File: src/rtl/mix_pipe_pkg.sv
// Shared types and the per-stage transform for the mix_pipe datapath.
// Pure definitions; no state, no latency.
package mix_pipe_pkg;

  typedef enum logic [1:0] {
    MIX  = 2'd0,
    ADD  = 2'd1,
    XOR  = 2'd2,
    PASS = 2'd3
  } mode_e;

  // Widest datapath supported; callers truncate the result to their WIDTH,
  // which keeps the arithmetic modulo 2^WIDTH.
  localparam int MAX_W = 64;

  function automatic logic [MAX_W-1:0] mix_op(input logic [MAX_W-1:0] x,
                                              input mode_e            mode,
                                              input logic [MAX_W-1:0] idx,
                                              input logic [MAX_W-1:0] k);
    logic [MAX_W-1:0] r;
    case (mode)
      MIX:     r = (x + k) ^ idx;
      ADD:     r = x + k;
      XOR:     r = x ^ idx;
      default: r = x;
    endcase
    return r;
  endfunction

endpackage

File: src/rtl/mix_pipe_stage.sv
// One register stage: holds valid/data/mode, loads the transformed upstream beat on adv.
// Latency 1 cycle; stalls (holds) when adv is low, flush clears only the valid bit.
module mix_pipe_stage
  import mix_pipe_pkg::*;
#(
  parameter int               WIDTH = 32,
  parameter int               IDX   = 0,
  parameter logic [MAX_W-1:0] ADD_K = 64'h0000_0000_DEAD_BEEF
) (
  input  logic             clk,
  input  logic             rst_n,
  input  logic             flush,
  input  logic             adv,
  input  logic             prev_vld,
  input  logic [WIDTH-1:0] prev_dat,
  input  logic [1:0]       prev_mode,
  output logic             vld,
  output logic [WIDTH-1:0] dat,
  output logic [1:0]       mode
);

  logic [WIDTH-1:0] nxt;

  // The head stage captures the producer beat untransformed.
  always_comb begin
    nxt = prev_dat;
    if (IDX != 0)
      nxt = WIDTH'(mix_op(MAX_W'(prev_dat), mode_e'(prev_mode), MAX_W'(IDX), ADD_K));
  end

  always_ff @(posedge clk or negedge rst_n) begin
    if (!rst_n) begin
      vld  <= 1'b0;
      dat  <= '0;
      mode <= '0;
    end else if (flush) begin
      vld <= 1'b0;
    end else if (adv) begin
      vld <= prev_vld;
      if (prev_vld) begin
        dat  <= nxt;
        mode <= prev_mode;
      end
    end
  end

endmodule

File: src/rtl/mix_pipe.sv
// Elastic STAGES-deep add/xor mixing pipeline with valid/ready and occupancy count.
// Latency STAGES-1 cycles; bubbles collapse under backpressure, in_ready follows out_ready combinationally.
module mix_pipe
  import mix_pipe_pkg::*;
#(
  parameter int               WIDTH  = 32,
  parameter int               STAGES = 16,
  parameter logic [MAX_W-1:0] ADD_K  = 64'h0000_0000_DEAD_BEEF
) (
  input  logic                         clk,
  input  logic                         rst_n,
  input  logic                         flush,
  input  logic                         in_valid,
  output logic                         in_ready,
  input  logic [WIDTH-1:0]             in_data,
  input  logic [1:0]                   in_mode,
  output logic                         out_valid,
  input  logic                         out_ready,
  output logic [WIDTH-1:0]             out_data,
  output logic [$clog2(STAGES+1)-1:0]  occupancy
);

  localparam int OW = $clog2(STAGES + 1);

  logic [STAGES-1:0] v;
  logic [STAGES-1:0] adv;
  logic [WIDTH-1:0]  d [STAGES];
  logic [1:0]        m [STAGES];
  logic              accept;
  logic              emit;

  // A stage can advance unless it and every stage after it are full with the
  // consumer stalled; evaluated as a running AND to avoid a self-referencing vector.
  always_comb begin
    logic full_tail;
    full_tail = 1'b1;
    adv       = '0;
    for (int i = STAGES - 1; i >= 0; i--) begin
      full_tail = full_tail & v[i];
      adv[i]    = out_ready | !full_tail;
    end
  end

  assign in_ready  = adv[0] & !flush;
  assign accept    = in_valid & in_ready;
  assign emit      = v[STAGES-1] & out_ready;
  assign out_valid = v[STAGES-1];
  assign out_data  = d[STAGES-1];

  for (genvar i = 0; i < STAGES; i++) begin : g_stage
    logic             pv;
    logic [WIDTH-1:0] pd;
    logic [1:0]       pm;

    if (i == 0) begin : g_head
      assign pv = accept;
      assign pd = in_data;
      assign pm = in_mode;
    end else begin : g_link
      assign pv = v[i-1];
      assign pd = d[i-1];
      assign pm = m[i-1];
    end

    mix_pipe_stage #(
      .WIDTH (WIDTH),
      .IDX   (i),
      .ADD_K (ADD_K)
    ) u_stage (
      .clk       (clk),
      .rst_n     (rst_n),
      .flush     (flush),
      .adv       (adv[i]),
      .prev_vld  (pv),
      .prev_dat  (pd),
      .prev_mode (pm),
      .vld       (v[i]),
      .dat       (d[i]),
      .mode      (m[i])
    );
  end

  always_ff @(posedge clk or negedge rst_n) begin
    if (!rst_n) begin
      occupancy <= '0;
    end else if (flush) begin
      occupancy <= '0;
    end else if (accept && !emit) begin
      occupancy <= occupancy + OW'(1);
    end else if (!accept && emit) begin
      occupancy <= occupancy - OW'(1);
    end
  end

endmodule

File: config.mk
export PLATFORM = ihp-sg13g2
export DESIGN_NAME = mix_pipe
export DESIGN_NICKNAME = d
export VERILOG_FILES = /design/src/rtl/mix_pipe_pkg.sv /design/src/rtl/mix_pipe_stage.sv /design/src/rtl/mix_pipe.sv
export SDC_FILE = /design/constraint.sdc
export NUM_CORES = 1
export LEC_CHECK = 0
export BUFFER_PORTS_ARGS = -buffer_cell sg13g2_buf_2
export CAP_MARGIN = 0
export CORE_ASPECT_RATIO = 0.75
export CORE_MARGIN = 20
export CORE_UTILIZATION = 50
export CTS_CLUSTER_DIAMETER = 30
export DETAILED_ROUTE_END_ITERATION = 10
export PLACE_DENSITY = 0.68
export SYNTH_ARGS = -nofsm -noshare
export SYNTH_HDL_FRONTEND = slang
export SYNTH_SLANG_ARGS = --single-unit
File: constraint.sdc
create_clock -name clk -period 1.65 [get_ports clk]
set_input_delay 0.165 -clock clk [delete_from_list [all_inputs] [get_ports clk]]
set_output_delay 0.165 -clock clk [all_outputs]
set_load 0.1 [all_outputs]
# Word-level counts from Yosys, hierarchy flattened

Index checks and enable logic that the tools add are counted.

Register bits: 563
Bits of input ports: 39
Output and inout bits: 39
Logic and storage cells: 279

Add/sub/neg operators: 17
Equality and inequality tests: 30
Muxes and demuxes: 50
Bitwise operators: 65
Reductions and logical operators: 69

Operators by type and width:

| kind                   | count |
|---|---|
| $pmux 32 s3            | 15 |
| $add 32x32->32 const B | 15 |
| $reduce_and 3->1       | 16 |
| $mux 1                 | 32 |
| $reduce_bool 2->1      | 16 |
| $eq 2x1->1 const B     | 15 |
| $eq 2x2->1 const B     | 15 |
| $logic_not 2->1        | 15 |
| $not 2->2              | 12 |
| $not 3->3              | 8 |
| $logic_not 1->1        | 19 |
| $and 1x1->1            | 18 |
| $or 1x1->1             | 16 |
| $mux 5                 | 3 |
| $not 1->1              | 9 |
| $not 4->4              | 2 |
| $add 5x1->5 const B    | 1 |
| $sub 5x1->5 const B    | 1 |
| $reduce_bool 3->1      | 1 |
| $logic_and 1x1->1      | 2 |

# Logic depth before layout (Yosys ltp)

Gate-level depths: netlist of the first run.

Depth after elaboration: 24
Gate-level depth with buffers: 11
Depth with buffers taken out: 6

# Cells and area by module

Synthesis of the first run repeated with hierarchy kept, for this count alone.

Cell total of the unflattened synthesis: 3659
Area total of the unflattened synthesis: 58407.4 um^2

Modules (own cells, without submodules):

| module                                   | instances | cells each | area an instance (um^2) | seq. area each (um^2) |
|---|---|---|---|---|
| mix_pipe_stage at g_stage[4].u_stage ... | 2         | 225        | 3594.2                  | 1714.6 |
| mix_pipe_stage at g_stage[7].u_stage     | 1         | 254        | 3822.9                  | 1714.6 |
| mix_pipe_stage at g_stage[15].u_stage    | 1         | 245        | 3797.4                  | 1714.6 |
| mix_pipe_stage at g_stage[9].u_stage     | 1         | 239        | 3699.4                  | 1714.6 |
| mix_pipe_stage at g_stage[1].u_stage     | 1         | 239        | 3686.7                  | 1714.6 |
| mix_pipe_stage at g_stage[6].u_stage     | 1         | 233        | 3683.2                  | 1714.6 |
| mix_pipe_stage at g_stage[14].u_stage    | 1         | 234        | 3657.8                  | 1714.6 |
| mix_pipe_stage at g_stage[11].u_stage    | 1         | 234        | 3652.3                  | 1714.6 |
| mix_pipe_stage at g_stage[13].u_stage    | 1         | 234        | 3646.8                  | 1714.6 |
| mix_pipe_stage at g_stage[3].u_stage     | 1         | 232        | 3632.4                  | 1714.6 |
| mix_pipe_stage at g_stage[5].u_stage     | 1         | 232        | 3626.9                  | 1714.6 |
| mix_pipe_stage at g_stage[10].u_stage    | 1         | 231        | 3625.1                  | 1714.6 |
| mix_pipe_stage at g_stage[12].u_stage    | 1         | 231        | 3619.6                  | 1714.6 |
| mix_pipe_stage at g_stage[2].u_stage     | 1         | 225        | 3599.7                  | 1714.6 |
| +2 rows                                  | n/a       | n/a        | n/a                     | n/a |

# Worst setup path before layout of the first run

OpenSTA, ideal clock, no wires.

Path type: register to register
Start point: register g_stage[15].u_stage.vld
End point: register g_stage[0].u_stage.mode[1]
Library setup time: 0.119 ns
Arrival time: 2.071 ns
Required time: 1.531 ns
Setup slack: -0.541 ns
Stages on the path, launching flop included: 11
Buffers on the path: 4
Period minus slack after synthesis: 2.191 ns
Cells stage by stage: dfrbpq_1 > nand3b_1 > buf_2 > nor3_2 > nand4_1 > buf_2 > nor2b_1 > nand2_1 > buf_8 > buf_8 > mux2_1

Longest elaborated chain between the ends: 20

Ends and longest elaborated chain:

| what                              | line                 | RTL |
|---|---|---|
| start, declared                   | mix_pipe_stage.sv:17 | `output logic vld,` |
| start signal, assigned            | mix_pipe_stage.sv:39 | `vld <= prev_vld;` |
| $and 1x1->1 (15 in a row)         | mix_pipe.sv:39       | `full_tail = full_tail & v[i];` |
| $logic_not 1->1                   | mix_pipe.sv:40       | `adv[i] = out_ready \| !full_tail;` |
| $or 1x1->1                        | mix_pipe.sv:40       |  |
| $and 1x1->1                       | mix_pipe.sv:44       | `assign in_ready = adv[0] & !flush;` |
| via in_ready                      | mix_pipe.sv:14       | `output logic in_ready,` |
| $and 1x1->1                       | mix_pipe.sv:45       | `assign accept = in_valid & in_ready;` |
| $reduce_and 3->1 (no source line) | n/a                  |  |
| end signal, assigned              | mix_pipe_stage.sv:42 | `mode <= prev_mode;` |
| end, declared                     | mix_pipe_stage.sv:19 | `output logic [1:0] mode` |

The timed path passes the listed nets, and every way through them passes these cells.
A chain may end at the register's enable or synchronous reset.

# Final worst setup path of the first run

Start point: register g_stage[1].u_stage.dat[2]
End point: register g_stage[2].u_stage.dat[31]

Longest elaborated chain between the ends: 2

Ends and longest elaborated chain:

| what                   | line                                   | RTL |
|---|---|---|
| start, declared        | mix_pipe_stage.sv:18                   | `output logic [WIDTH-1:0] dat,` |
| start signal, assigned | mix_pipe_stage.sv:41                   | `dat <= nxt;` |
| $add 32x32->32         | mix_pipe_pkg.sv:22, mix_pipe_pkg.sv:23 |  |
| $pmux 32 s3            | mix_pipe_pkg.sv:21                     | `case (mode)` |
| end signal, assigned   | mix_pipe_stage.sv:41                   |  |
| end, declared          | mix_pipe_stage.sv:18                   |  |

No other way between the ends.

==> results.md, run 1 <==
* Status: finished with violations
* Failing checks: fanout limit
* Fin util at 61.7%
* Most numerous cell in the Yosys netlist: dfrbpq_1
* CP Launch Type: register
* Yosys top cell area share at between 40% and 50%
* Fin. Hold Viols at 0
* Initial drt markers at 1,226
* Critical-path maximum fanout at 8
* Critical path class: register to register
* Core area at about 0.12 sq mm
* DRC Markers at 0
* Post-synth top area cell: dfrbpq_1
* Final period utilization at a little over nine tenths
* CP arrival at approximately 1900 ps
* Grt total ovfl at 0
* Hpwl dp at between 90 and 100 mm
* Cell-internal power at about 43,000 uW
* Max stage delay on crit path at 280 ps
* Slowest CP cell: or4_1
* Root Buffer: buf_16
* Largest net degree at the start of global routing at 17
* Power after layout at ~55,000 uW
* Maximum vdd drop at 25,700 uV
* Metal2 WL at around 55 mm
* Clock Latency Late Sink at ~410 ps
* Max cap viols at 0
* Starting Density at roughly 51%
* RSZ-0062 raised after global routing: true
* DIE HEIGHT at between 300 and 400 um
* Worst-path cell chain: or4_1 -> a22oi_1 -> a221oi_1 -> buf_1 -> o21ai_1 -> buf_2 -> buf_8 -> a21o_1 -> nand4_1
* I/O Pins at between 70 and 80
* Setup Viol. Count Final at 0
* Crit. End Element: register
* Sw frac at 21.5%
* RR Startpoint: g_stage[1].u_stage.dat[2]$_DFFE_PN0P_
* Mean Syn Cell Area at ~15 sq um
* FMAX at between 600 and 700 MHz
* P_sw at 11,800 uW
* Design area at 0.0749 sq mm
* N_diodes at 0
* Share of layout cells above drive strength 1 at 13.1%
* Clock Skew at about 15 ps
* Footprint of the multi-input gates at between 0.02 and 0.03 sq mm
* Clk sinks at roughly 560
* NumNets Final at around 4,500
* Aggregate routed wire length at between 100 and 150 mm
* Wire length on Metal4 at 1.97 mm
* Logic pwr share at about an eighth
* DR top layer: Metal5
* Synth-to-Final Area Change at 20.8%
* H-tree Lvls at 5
* Post-place instance area at 0.0633 sq mm
* Main synth FF type: dfrbpq_1
* WHS Path Cells at 3
* Flop and latch count out of synthesis at around 560
* Final GP Congestion at 0.485
* Post-synthesis cell area at about 0.062 sq mm
* Relative slew slack at 82.7%
* CP required at 1920 ps
* I/O Buffers at 77
* Post-synth cell types at 35
* Die width at approximately 450 um
* HP Class: primary input to register
* CTS tree: done
* Clock transition at the registers of the reported paths at 20 ps
* Synthesized Nets at slightly above 4,000
* Vias in the first global route at 30,000
* Ys Warns at 1
* Slew at the pin with the worst max-slew slack at between 400 and 500 ps
* Die area at 0.154 sq mm
* Fillers at around 6,000
* Cell Pwr Density at 731 mW/mm^2
* Worst Reg2Reg Path Length in Cells at 9
* Post-Synthesis Cells at just over 4,000
* GRT Util Overall at between 10% and 20%
* Largest cells by area after synthesis: dfrbpq_1, o21ai_1, xnor2_1, nand2_1, buf_1
* CP startpoint: g_stage[1].u_stage.dat[2]$_DFFE_PN0P_
* Metal3 wire length at 68.0 mm
* Via Count at 28,400
* Cell leakage power at approximately 3.5 uW
* Flop pwr share at between 40% and 50%
* Row cnt at a little under 80
* Register area at about 0.028 sq mm
* Initial DRT Pass Iterations at 5
* Delay-heaviest family, CP: compound AO/OA/AOI/OAI gates
* R2R Setup Slk at 30 ps
* Total CTS buffers at 197
* Via density at approximately 6.2
* Sequential share of the synthesized area at between 40 and 50%
* Tap cells at 0
* First-pass GRT wire length at between 150 and 200 mm
* Tmin final at roughly 1600 ps
* Fin. max-slew vios at 0
* Max-fanout violation count at 1
* Clk buf depth at 4
* Hold path startpoint: flush
* Crit. path cell count at 9
* Initial antenna violation count at 0
* Final antenna-violating net count at 0
* Top cells by count, synth: dfrbpq_1, nand2_1, o21ai_1, buf_1, xnor2_1
* Drt wl/cell at 27.4 um
* Crit path buffers/inverters at 3
* Clock power share at a little under half
layout by cell type (no fill, tap or decap), drive strengths merged, types with 66 or more instances in the layout:
master and instances:
inv 219, xnor2 280, and2 77, a21oi 169, o21ai 474, xor2 71, nor2 242, buf 968
nor2b 84, mux2 74, nor3 110, nand3 169, nand4 66, nand2 499, dfrbpq 563, a21o 118
sequential cells by signal, summed over array words and instances (netlist names):
register / flops
g_stage.u_stage.vld: 16
g_stage.u_stage.dat: 512
occupancy: 5
g_stage.u_stage.mode: 30
through the flow:
step,TNS [ps],cells,setup WS (ps),hold WS (ps)
CTS,0,4549,4.72,38.9
global route,-465,4578,-59.6,63.2
finish,0,4578,25.6,121
floorplan,-519,4073,-18.4,262
detailed placement,-1660,4203,-83.6,276
global placement,-848,4202,-51.3,271
layout make-up:
type                    count  share of cell area [%]
clock buffers             229                    13.3
clock inverters            79                   0.708
inverters                 140                    1.02
multi-input cells        2793                    38.1
flip-flops and latches    563                    36.9
repair buffers            774                    10.0
power groups by stage:
| stage | sequential (uW) | clock (uW) | combinational [uW] |
|---|---|---|---|
| 2_1_floorplan | 21600 | 0 | 5110 |
| 3_3_place_gp | 22200 | 0 | 5930 |
| 3_5_place_dp | 22200 | 0 | 6100 |
| 4_1_cts | 22100 | 26100 | 6260 |
| 5_1_grt | 22300 | 26900 | 7090 |
| 6_report | 22100 | 26100 | 6440 |
kinds of logic after synthesis:
| family | Yosys count | synth area share [%] |
|---|---|---|
| AND/OR/NAND/NOR | 1513 | 21.7 |
| flip-flops | 563 | 44.5 |
| buffers and inverters | 717 | 9.59 |
| multiplexers | 74 | 2.17 |
| XOR/XNOR | 351 | 8.22 |
| AO/OA/AOI/OAI | 855 | 13.8 |
metal layers:
layer	vias up	GRT usage (%)
Metal2	13100	21.1
Metal3	396	20.7
Metal4	22	0.110
Metal5	-	0.168
Metal1	14900	-
final timing paths:
check,to
max,g_stage[2].u_stage.dat[31]$_DFFE_PN0P_
min,g_stage[1].u_stage.vld$_DFFE_PN0P_
max reg2reg,g_stage[2].u_stage.dat[31]$_DFFE_PN0P_
min reg2reg,g_stage[15].u_stage.dat[2]$_DFFE_PN0P_
max in group asynchronous,g_stage[0].u_stage.dat[28]$_DFFE_PN0P_
min in group asynchronous,g_stage[12].u_stage.dat[26]$_DFFE_PN0P_
worst reg2reg max path, stage delays in order, from the launching register on:
cell and delay [ps]:
dfrbpq_2 190, or4_1 280, a22oi_1 200, a221oi_1 220, buf_1 120, o21ai_1 100
buf_2 130, buf_8 90, a21o_1 100, nand4_1 70
what timing repair did:
item / CTS / global route
resized for setup: 3 / 44
hold buffers: 35 / 0
setup buffers: 3 / 29
endpoints found under the hold margin: 36 / 0
pin swaps: 4 / 42
setup endpoints to repair: 21 / 131
Note: power is estimated with default switching activity, not from simulation.
==> run 2, diff against run 1 <==
==> constraint.sdc (replaced) <==
create_clock -name clk -period 2.09 [get_ports clk]
set_input_delay 0.209 -clock clk [delete_from_list [all_inputs] [get_ports clk]]
set_output_delay 0.209 -clock clk [all_outputs]
set_load 0.1 [all_outputs]
==> results.md, run 2 (synthesis gave the netlist of run 1 again) <==
* Fin util at 59.4% (-2.3 points)
* Cell leakage power at 3.66 uW (+3.6%)
* Critical path class: register to register
* Core area at 0.121 sq mm (unchanged)
* FMAX at 516 MHz (-16%)
* DIE HEIGHT at 345 um (unchanged)
* Biggest regs: g_stage.u_stage.dat: 512 flops, g_stage.u_stage.mode: 30 flops, g_stage.u_stage.vld: 16 flops
* R2R Setup Slk at 150 ps (+120 ps)
* Fin. max-slew vios at 0 (unchanged)
* Final period utilization at 92.8% (-5.6 points)
* Gates resized, CTS repair at 0 (-3)
* Tmin final at 1940 ps (+315 ps)
* Via Count at 27,300 (-4.0%)
* Max cap viols at 0 (unchanged)
* Delay-heaviest family, CP: simple AND/OR/NAND/NOR gates
* Clk buf depth at 4 (unchanged)
* Biggest register: g_stage.u_stage.dat
* Synth-to-Final Area Change at 16.3%
* Row cnt at 79 (unchanged)
* Flop pwr share at 41.5% (+1.0 points)
* P_sw at 9030 uW (-23%)
* Slowest CP cell: a21o_1
* Power after layout at 42,400 uW (-23%)
* Maximum vdd drop at 17,200 uV (-33%)
* Max stage delay on crit path at 420 ps (+140 ps)
* I/O Buffers at 77 (unchanged)
* CP arrival at 2200 ps (+300 ps)
* Largest net degree at the start of global routing at 17 (unchanged)
* CTS tree: done
* H-tree Lvls at 5 (unchanged)
* Max-fanout violation count at 1 (unchanged)
* Worst Reg2Reg Path Length in Cells at 8 (-1)
* Cell Pwr Density at 588 mW/mm^2 (-20%)
* Slew at the pin with the worst max-slew slack at 564 ps (+131 ps)
* Vias in the first global route at 28,700 (-4.3%)
* Die width at 446 um (unchanged)
* Hold EP: g_stage[15].u_stage.vld$_DFFE_PN0P_
* CP Launch Type: register
* Hpwl dp at 88.3 mm (-6.5%)
* Root Buffer: buf_16
* NumNets Final at 4,281 (-5.0%)
* Tap cells at 0 (unchanged)
* Grt total ovfl at 0 (unchanged)
* Initial DRT Pass Iterations at 5 (unchanged)
* Status: finished with violations
* Sw frac at 21.3% (-0.19 points)
* Logic pwr share at 11.1% (-0.7 points)
* Clock power share at 47.4% (-0.3 points)
* Clk sinks at 563 (unchanged)
* TNS Setup at 0 ps (unchanged)
* Fin. Hold Viols at 0 (unchanged)
* Critical-path maximum fanout at 8 (unchanged)
* DRC Markers at 0 (unchanged)
* Largest register FFs at 512 (unchanged)
* N_diodes at 0 (unchanged)
* Total CTS buffers at 186 (-5.6%)
* Fillers at 6,083 (+2.1%)
* First-pass GRT wire length at 187 mm (-5.5%)
* Clock transition at the registers of the reported paths at 20 ps (about the same)
* Setup Viol. Count Final at 0 (unchanged)
* Pre-CTS WS at 47.8 ps (+131 ps)
* Hold path startpoint: out_ready
* Drt wl/cell at 27.0 um (-1.6%)
* Final worst slack at 150 ps (+125 ps)
* Clock Skew at 18.7 ps (+4.05 ps)
* Reg2reg end: g_stage[7].u_stage.dat[20]$_DFFE_PN0P_
* WHS Path Cells at 3 (unchanged)
* Share of layout cells above drive strength 1 at 10.3% (-2.8 points)
* HP Class: primary input to register
* Starting Density at 51.1% (unchanged)
* Most common cell after layout, fill and taps aside: dfrbpq_1
* Via density at 6.28 (+1.2%)
* RR Startpoint: g_stage[15].u_stage.vld$_DFFE_PN0P_
* Die area at 0.154 sq mm (unchanged)
* RSZ-0062 raised after global routing: false
* Initial drt markers at 1,195 (-2.5%)
* Worst-path cell chain: nand3b_1 -> nor4_2 -> a21o_1 -> buf_16 -> buf_8 -> buf_1 -> nand2_1 -> o21ai_1
* Clock Latency Late Sink at 400 ps (about the same)
* Relative slew slack at 77.5% (-5.2 points)
* I/O Pins at 78 (unchanged)
* Most frequent cells in the layout: dfrbpq_1, nand2_1, o21ai_1, buf_1, xnor2_1
* Cell-internal power at 33,300 uW (-22%)
* Crit. path cell count at 8 (-1)
* CP required at 2350 ps (+430 ps)
* Final GP Congestion at 0.474 (-2.2%)
* Fin Hold WS at 126 ps (+5.36 ps)
* Crit path buffers/inverters at 3 (unchanged)
* GRT Util Overall at 9.89% (-0.66 points)
* Failing checks: fanout limit
* Final antenna-violating net count at 0 (unchanged)
* Initial antenna violation count at 0 (unchanged)
* Crit. End Element: register
* Aggregate routed wire length at 117 mm (-6.7%)
* CP startpoint: g_stage[15].u_stage.vld$_DFFE_PN0P_
[run 2: cell count changes in the layout (fill, tap and decap cells not counted), moves of 8 or more]
cell,previous run,this run
buf_8,74,48
inv_1,176,166
inv_2,37,29
buf_1,462,366
buf_4,36,9
buf_2,185,123
[run 2: worst max path at each step]
stage,end,slack [ps]
CTS,in_ready,130
global route,g_stage[7].u_stage.dat[20]$_DFFE_PN0P_,20
floorplan,g_stage[0].u_stage.mode[1]$_DFFE_PN0P_,210
global placement,g_stage[2].u_stage.dat[12]$_DFFE_PN0P_,150
finish,g_stage[7].u_stage.dat[20]$_DFFE_PN0P_,150
detailed placement,g_stage[7].u_stage.dat[20]$_DFFE_PN0P_,50
[run 2: per-layer routing]
| layer | track usage [%] | up-vias | wire (um) |
|---|---|---|---|
| Metal1 | - | 14500 | - |
| Metal2 | 20.0 | 12500 | 52200 |
| Metal3 | 19.4 | 315 | 63500 |
| Metal4 | 0.0523 | 4 | 1520 |
| Metal5 | 0 | - | 20 |
[run 2: worst reg2reg max path: stages, from the launching register on]
cell	delay (ps)
dfrbpq_1	200
nand3b_1	330
nor4_2	340
a21o_1	420
buf_16	180
buf_8	70
buf_1	140
nand2_1	90
o21ai_1	50
[run 2: cell type report]
| type | count | area, sq um | area share, % |
|---|---|---|---|
| Clock buffer | 226 | 9730 | 13.5 |
| Sequential cell | 563 | 27600 | 38.3 |
| Inverter | 140 | 762 | 1.06 |
| Clock inverter | 62 | 428 | 0.594 |
| Timing Repair Buffer | 558 | 5110 | 7.10 |
| Multi-Input combinational cell | 2793 | 28400 | 39.5 |
[run 2: power by group through the flow]
stage | logic, uW | clock network (uW) | registers, uW
3_3_place_gp | 4480 | 0 | 17600
5_1_grt | 5210 | 20700 | 17700
6_report | 4700 | 20100 | 17600
4_1_cts | 4660 | 20200 | 17600
3_5_place_dp | 4560 | 0 | 17700
2_1_floorplan | 4030 | 0 | 17100
[run 2: timing repair]
| item | in CTS | in global routing |
|---|---|---|
| hold buffers | 34 | 0 |
| setup buffers | 0 | 2 |
| setup endpoints to repair | 0 | 1 |
| endpoints found under the hold margin | 34 | 0 |
[run 2: stage by stage]
stage | instances | cell area [sq um]
finish | 4342 | 72000
global route | 4342 | 72000
CTS | 4340 | 72000
detailed placement | 4018 | 61300
global placement | 4017 | 61300
floorplan | 4073 | 62000
==> run 3, diff against run 2 <==
--- a/config.mk
+++ b/config.mk
@@ -9,10 +9,10 @@
 export CAP_MARGIN = 0
 export CORE_ASPECT_RATIO = 0.75
 export CORE_MARGIN = 20
-export CORE_UTILIZATION = 50
+export CORE_UTILIZATION = 35
 export CTS_CLUSTER_DIAMETER = 30
 export DETAILED_ROUTE_END_ITERATION = 10
-export PLACE_DENSITY = 0.68
 export SYNTH_ARGS = -nofsm -noshare
 export SYNTH_HDL_FRONTEND = slang
+export SYNTH_HIERARCHICAL = 1
 export SYNTH_SLANG_ARGS = --single-unit
==> constraint.sdc (replaced) <==
create_clock -name clk -period 1.8 [get_ports clk]
set_input_delay 0.18 -clock clk [delete_from_list [all_inputs] [get_ports clk]]
set_output_delay 0.18 -clock clk [all_outputs]
set_load 0.1 [all_outputs]
==> results.md, run 3 <==
* Clock power share at 48.8% (+1.4 points)
* Logic pwr share at 10.4% (-0.7 points)
* Clock transition at the registers of the reported paths at 20 ps (about the same)
* Worst-path cell chain: nor2b_2 -> and4_2 -> buf_8 -> nand4_1 -> buf_2 -> nor2b_2 -> buf_1 -> and2_1 -> nand3b_1 -> buf_8 -> buf_16 -> mux2_2
* Power after layout at 48,900 uW (+15%)
* Total CTS buffers at 204 (+9.7%)
* Die width at 511 um (+14%)
* Cell Pwr Density at 663 mW/mm^2 (+13%)
* Clk sinks at 563 (unchanged)
* CP startpoint: g_stage[15].u_stage/vld$_DFFE_PN0P_
* CTS tree: done
* TNS Setup at -686 ps (-686 ps)
* Grt total ovfl at 0 (unchanged)
* Final period utilization at 103% (+9.9 points)
* Most common cell after layout, fill and taps aside: dfrbpq_1
* Starting Density at 35.6% (-16 points)
* Final antenna-violating net count at 0 (unchanged)
* Largest register FFs at 512 (unchanged)
* Max cap viols at 0 (unchanged)
* Synth-to-Final Area Change at 26.7%
* Tmin final at 1850 ps (-90.7 ps)
* RR Startpoint: g_stage[15].u_stage/vld$_DFFE_PN0P_
* DRC Markers at 0 (unchanged)
* Initial drt markers at 1,111 (-7.0%)
* GRT Util Overall at 7.23% (-2.7 points)
* Final worst slack at -48.9 ps (-199 ps)
* FMAX at 541 MHz (+4.9%)
* Final GP Congestion at 0.470 (-0.91%)
* Max-fanout violation count at 1 (unchanged)
* HP Class: primary input to register
* Drt wl/cell at 25.8 um (-4.4%)
* Maximum vdd drop at 14,100 uV (-18%)
* Hpwl dp at 85.3 mm (-3.3%)
* Max stage delay on crit path at 240 ps (-180 ps)
* Clock Latency Late Sink at 400 ps (about the same)
* Root Buffer: buf_16
* Setup Viol. Count Final at 31 (+31)
* Vias in the first global route at 28,500 (-0.79%)
* Crit. End Element: register
* Biggest register: g_stage.u_stage/dat
* First-pass GRT wire length at 182 mm (-2.8%)
* Via density at 6.22 (-0.95%)
* Cell-internal power at 38,900 uW (+17%)
* Fin. Hold Viols at 0 (unchanged)
* CP arrival at 2120 ps (-80 ps)
* Relative slew slack at 79.6% (+2.1 points)
* Tap cells at 0 (unchanged)
* Post-place instance area at 0.0619 sq mm (+1.0%)
* Post-synthesis cell area at 0.0583 sq mm (-5.9%)
* I/O Pins at 78 (unchanged)
* DIE HEIGHT at 393 um (+14%)
* Ys Warns at 19 (+18)
* I/O Buffers at 77 (unchanged)
* Critical-path maximum fanout at 8 (unchanged)
* CP Launch Type: register
* Aggregate routed wire length at 114 mm (-2.9%)
* Via Count at 27,400 (+0.58%)
* Failing checks: fanout limit, setup timing
* Design area at 0.0738 sq mm (+2.5%)
* CP required at 2070 ps (-280 ps)
* Mean Syn Cell Area at 15.9 sq um (+4.9%)
* Largest net degree at the start of global routing at 17 (unchanged)
* Share of layout cells above drive strength 1 at 13.4% (+3.1 points)
* Fin. max-slew vios at 0 (unchanged)
* Slew at the pin with the worst max-slew slack at 511 ps (-52.9 ps)
* Fin util at 45.1% (-14 points)
* Critical path class: register to register
* NumNets Final at 4,345 (+1.5%)
* Sw frac at 20.4% (-0.92 points)
* Flop pwr share at 40.9% (-0.6 points)
* Initial DRT Pass Iterations at 5 (unchanged)
* Clock Skew at 15.9 ps (-2.75 ps)
* RSZ-0062 raised after global routing: true
* Die area at 0.201 sq mm (+31%)
* Synthesized Nets at 3,693 (-10%)
* P_sw at 9980 uW (+11%)
* Cell leakage power at 6.23 uW (+70%)
* Status: finished with violations
* Post-Synthesis Cells at 3,654 (-10%)
* Biggest regs: g_stage.u_stage/dat: 512 flops, g_stage.u_stage/mode: 30 flops, g_stage.u_stage/vld: 16 flops
* N_diodes at 0 (unchanged)
* H-tree Lvls at 5 (unchanged)
* Core area at 0.164 sq mm (+35%)
* Row cnt at 92 (+16%)
* Hold path startpoint: in_valid
* Clk buf depth at 4 (unchanged)
* Slowest CP cell: and4_2
* Initial antenna violation count at 0 (unchanged)
* Most frequent cells in the layout: dfrbpq_1, nand2_1, o21ai_1, buf_1, xnor2_1
## run 3: worst paths after layout
kind                                                                 to  slack, ps  depth (start not counted)
worst max-delay path             g_stage[0].u_stage/dat[29]$_DFFE_PN0P_        -50                         12
min in group asynchronous         g_stage[5].u_stage/dat[0]$_DFFE_PN0P_        240                          2
worst min register to register  g_stage[15].u_stage/dat[16]$_DFFE_PN0P_        280                          2
max in group asynchronous        g_stage[7].u_stage/dat[30]$_DFFE_PN0P_       1000                          4
worst min-delay path                           occupancy[0]$_DFFE_PN0P_        160                          4
worst max register to register   g_stage[0].u_stage/dat[29]$_DFFE_PN0P_        -50                         12
## run 3: area by class of cell
cell class	count	area, sq um
flip-flops and latches	563	27600
clock inverters	84	593
inverters	126	688
multi-input cells	2780	28400
repair buffers	631	6680
fillers	9424	89900
clock buffers	225	9860
## run 3: power by group through the flow
stage / clock network [uW] / logic (uW) / registers [uW]
floorplan: 0 / 3760 / 19800
global placement: 0 / 4810 / 20100
detailed placement: 0 / 4900 / 20100
CTS: 23900 / 5010 / 20000
global route: 24600 / 5640 / 20200
finish: 23900 / 5070 / 20000
## run 3: critical path: cells and delay by family (launching register included)
family | cells | cell delay [ps]
and+or+nand+nor | 6 | 820
buffers and inverters | 5 | 560
DFF | 1 | 180
muxes | 1 | 170
## run 3: stage by stage
| step | hold WS, ps | instances | setup slack, ps |
|---|---|---|---|
| after global placement | 272 | 4035 | -132 |
| after detailed placement | 275 | 4038 | -113 |
| after CTS | 107 | 4394 | -126 |
| after global routing | 161 | 4409 | -160 |
| final | 159 | 4409 | -48.9 |
| after floorplan | 233 | 3654 | -88.1 |
## run 3: routing by layer
| layer | vias to the layer above | GRT usage [%] | wire (um) |
|---|---|---|---|
| Metal5 | - | 0 | 13 |
| Metal4 | 2 | 0 | 1020 |
| Metal3 | 285 | 14.3 | 60600 |
| Metal2 | 12500 | 14.5 | 52100 |
| Metal1 | 14600 | - | - |
## run 3: repair_timing
| action | in CTS | in global routing |
|---|---|---|
| hold buffers | 35 | 0 |
| endpoints found under the hold margin | 36 | 0 |
| resized for setup | 13 | 108 |
| pin swaps | 1 | 12 |
| endpoints found under the setup margin | 45 | 195 |
| setup buffers | 12 | 17 |
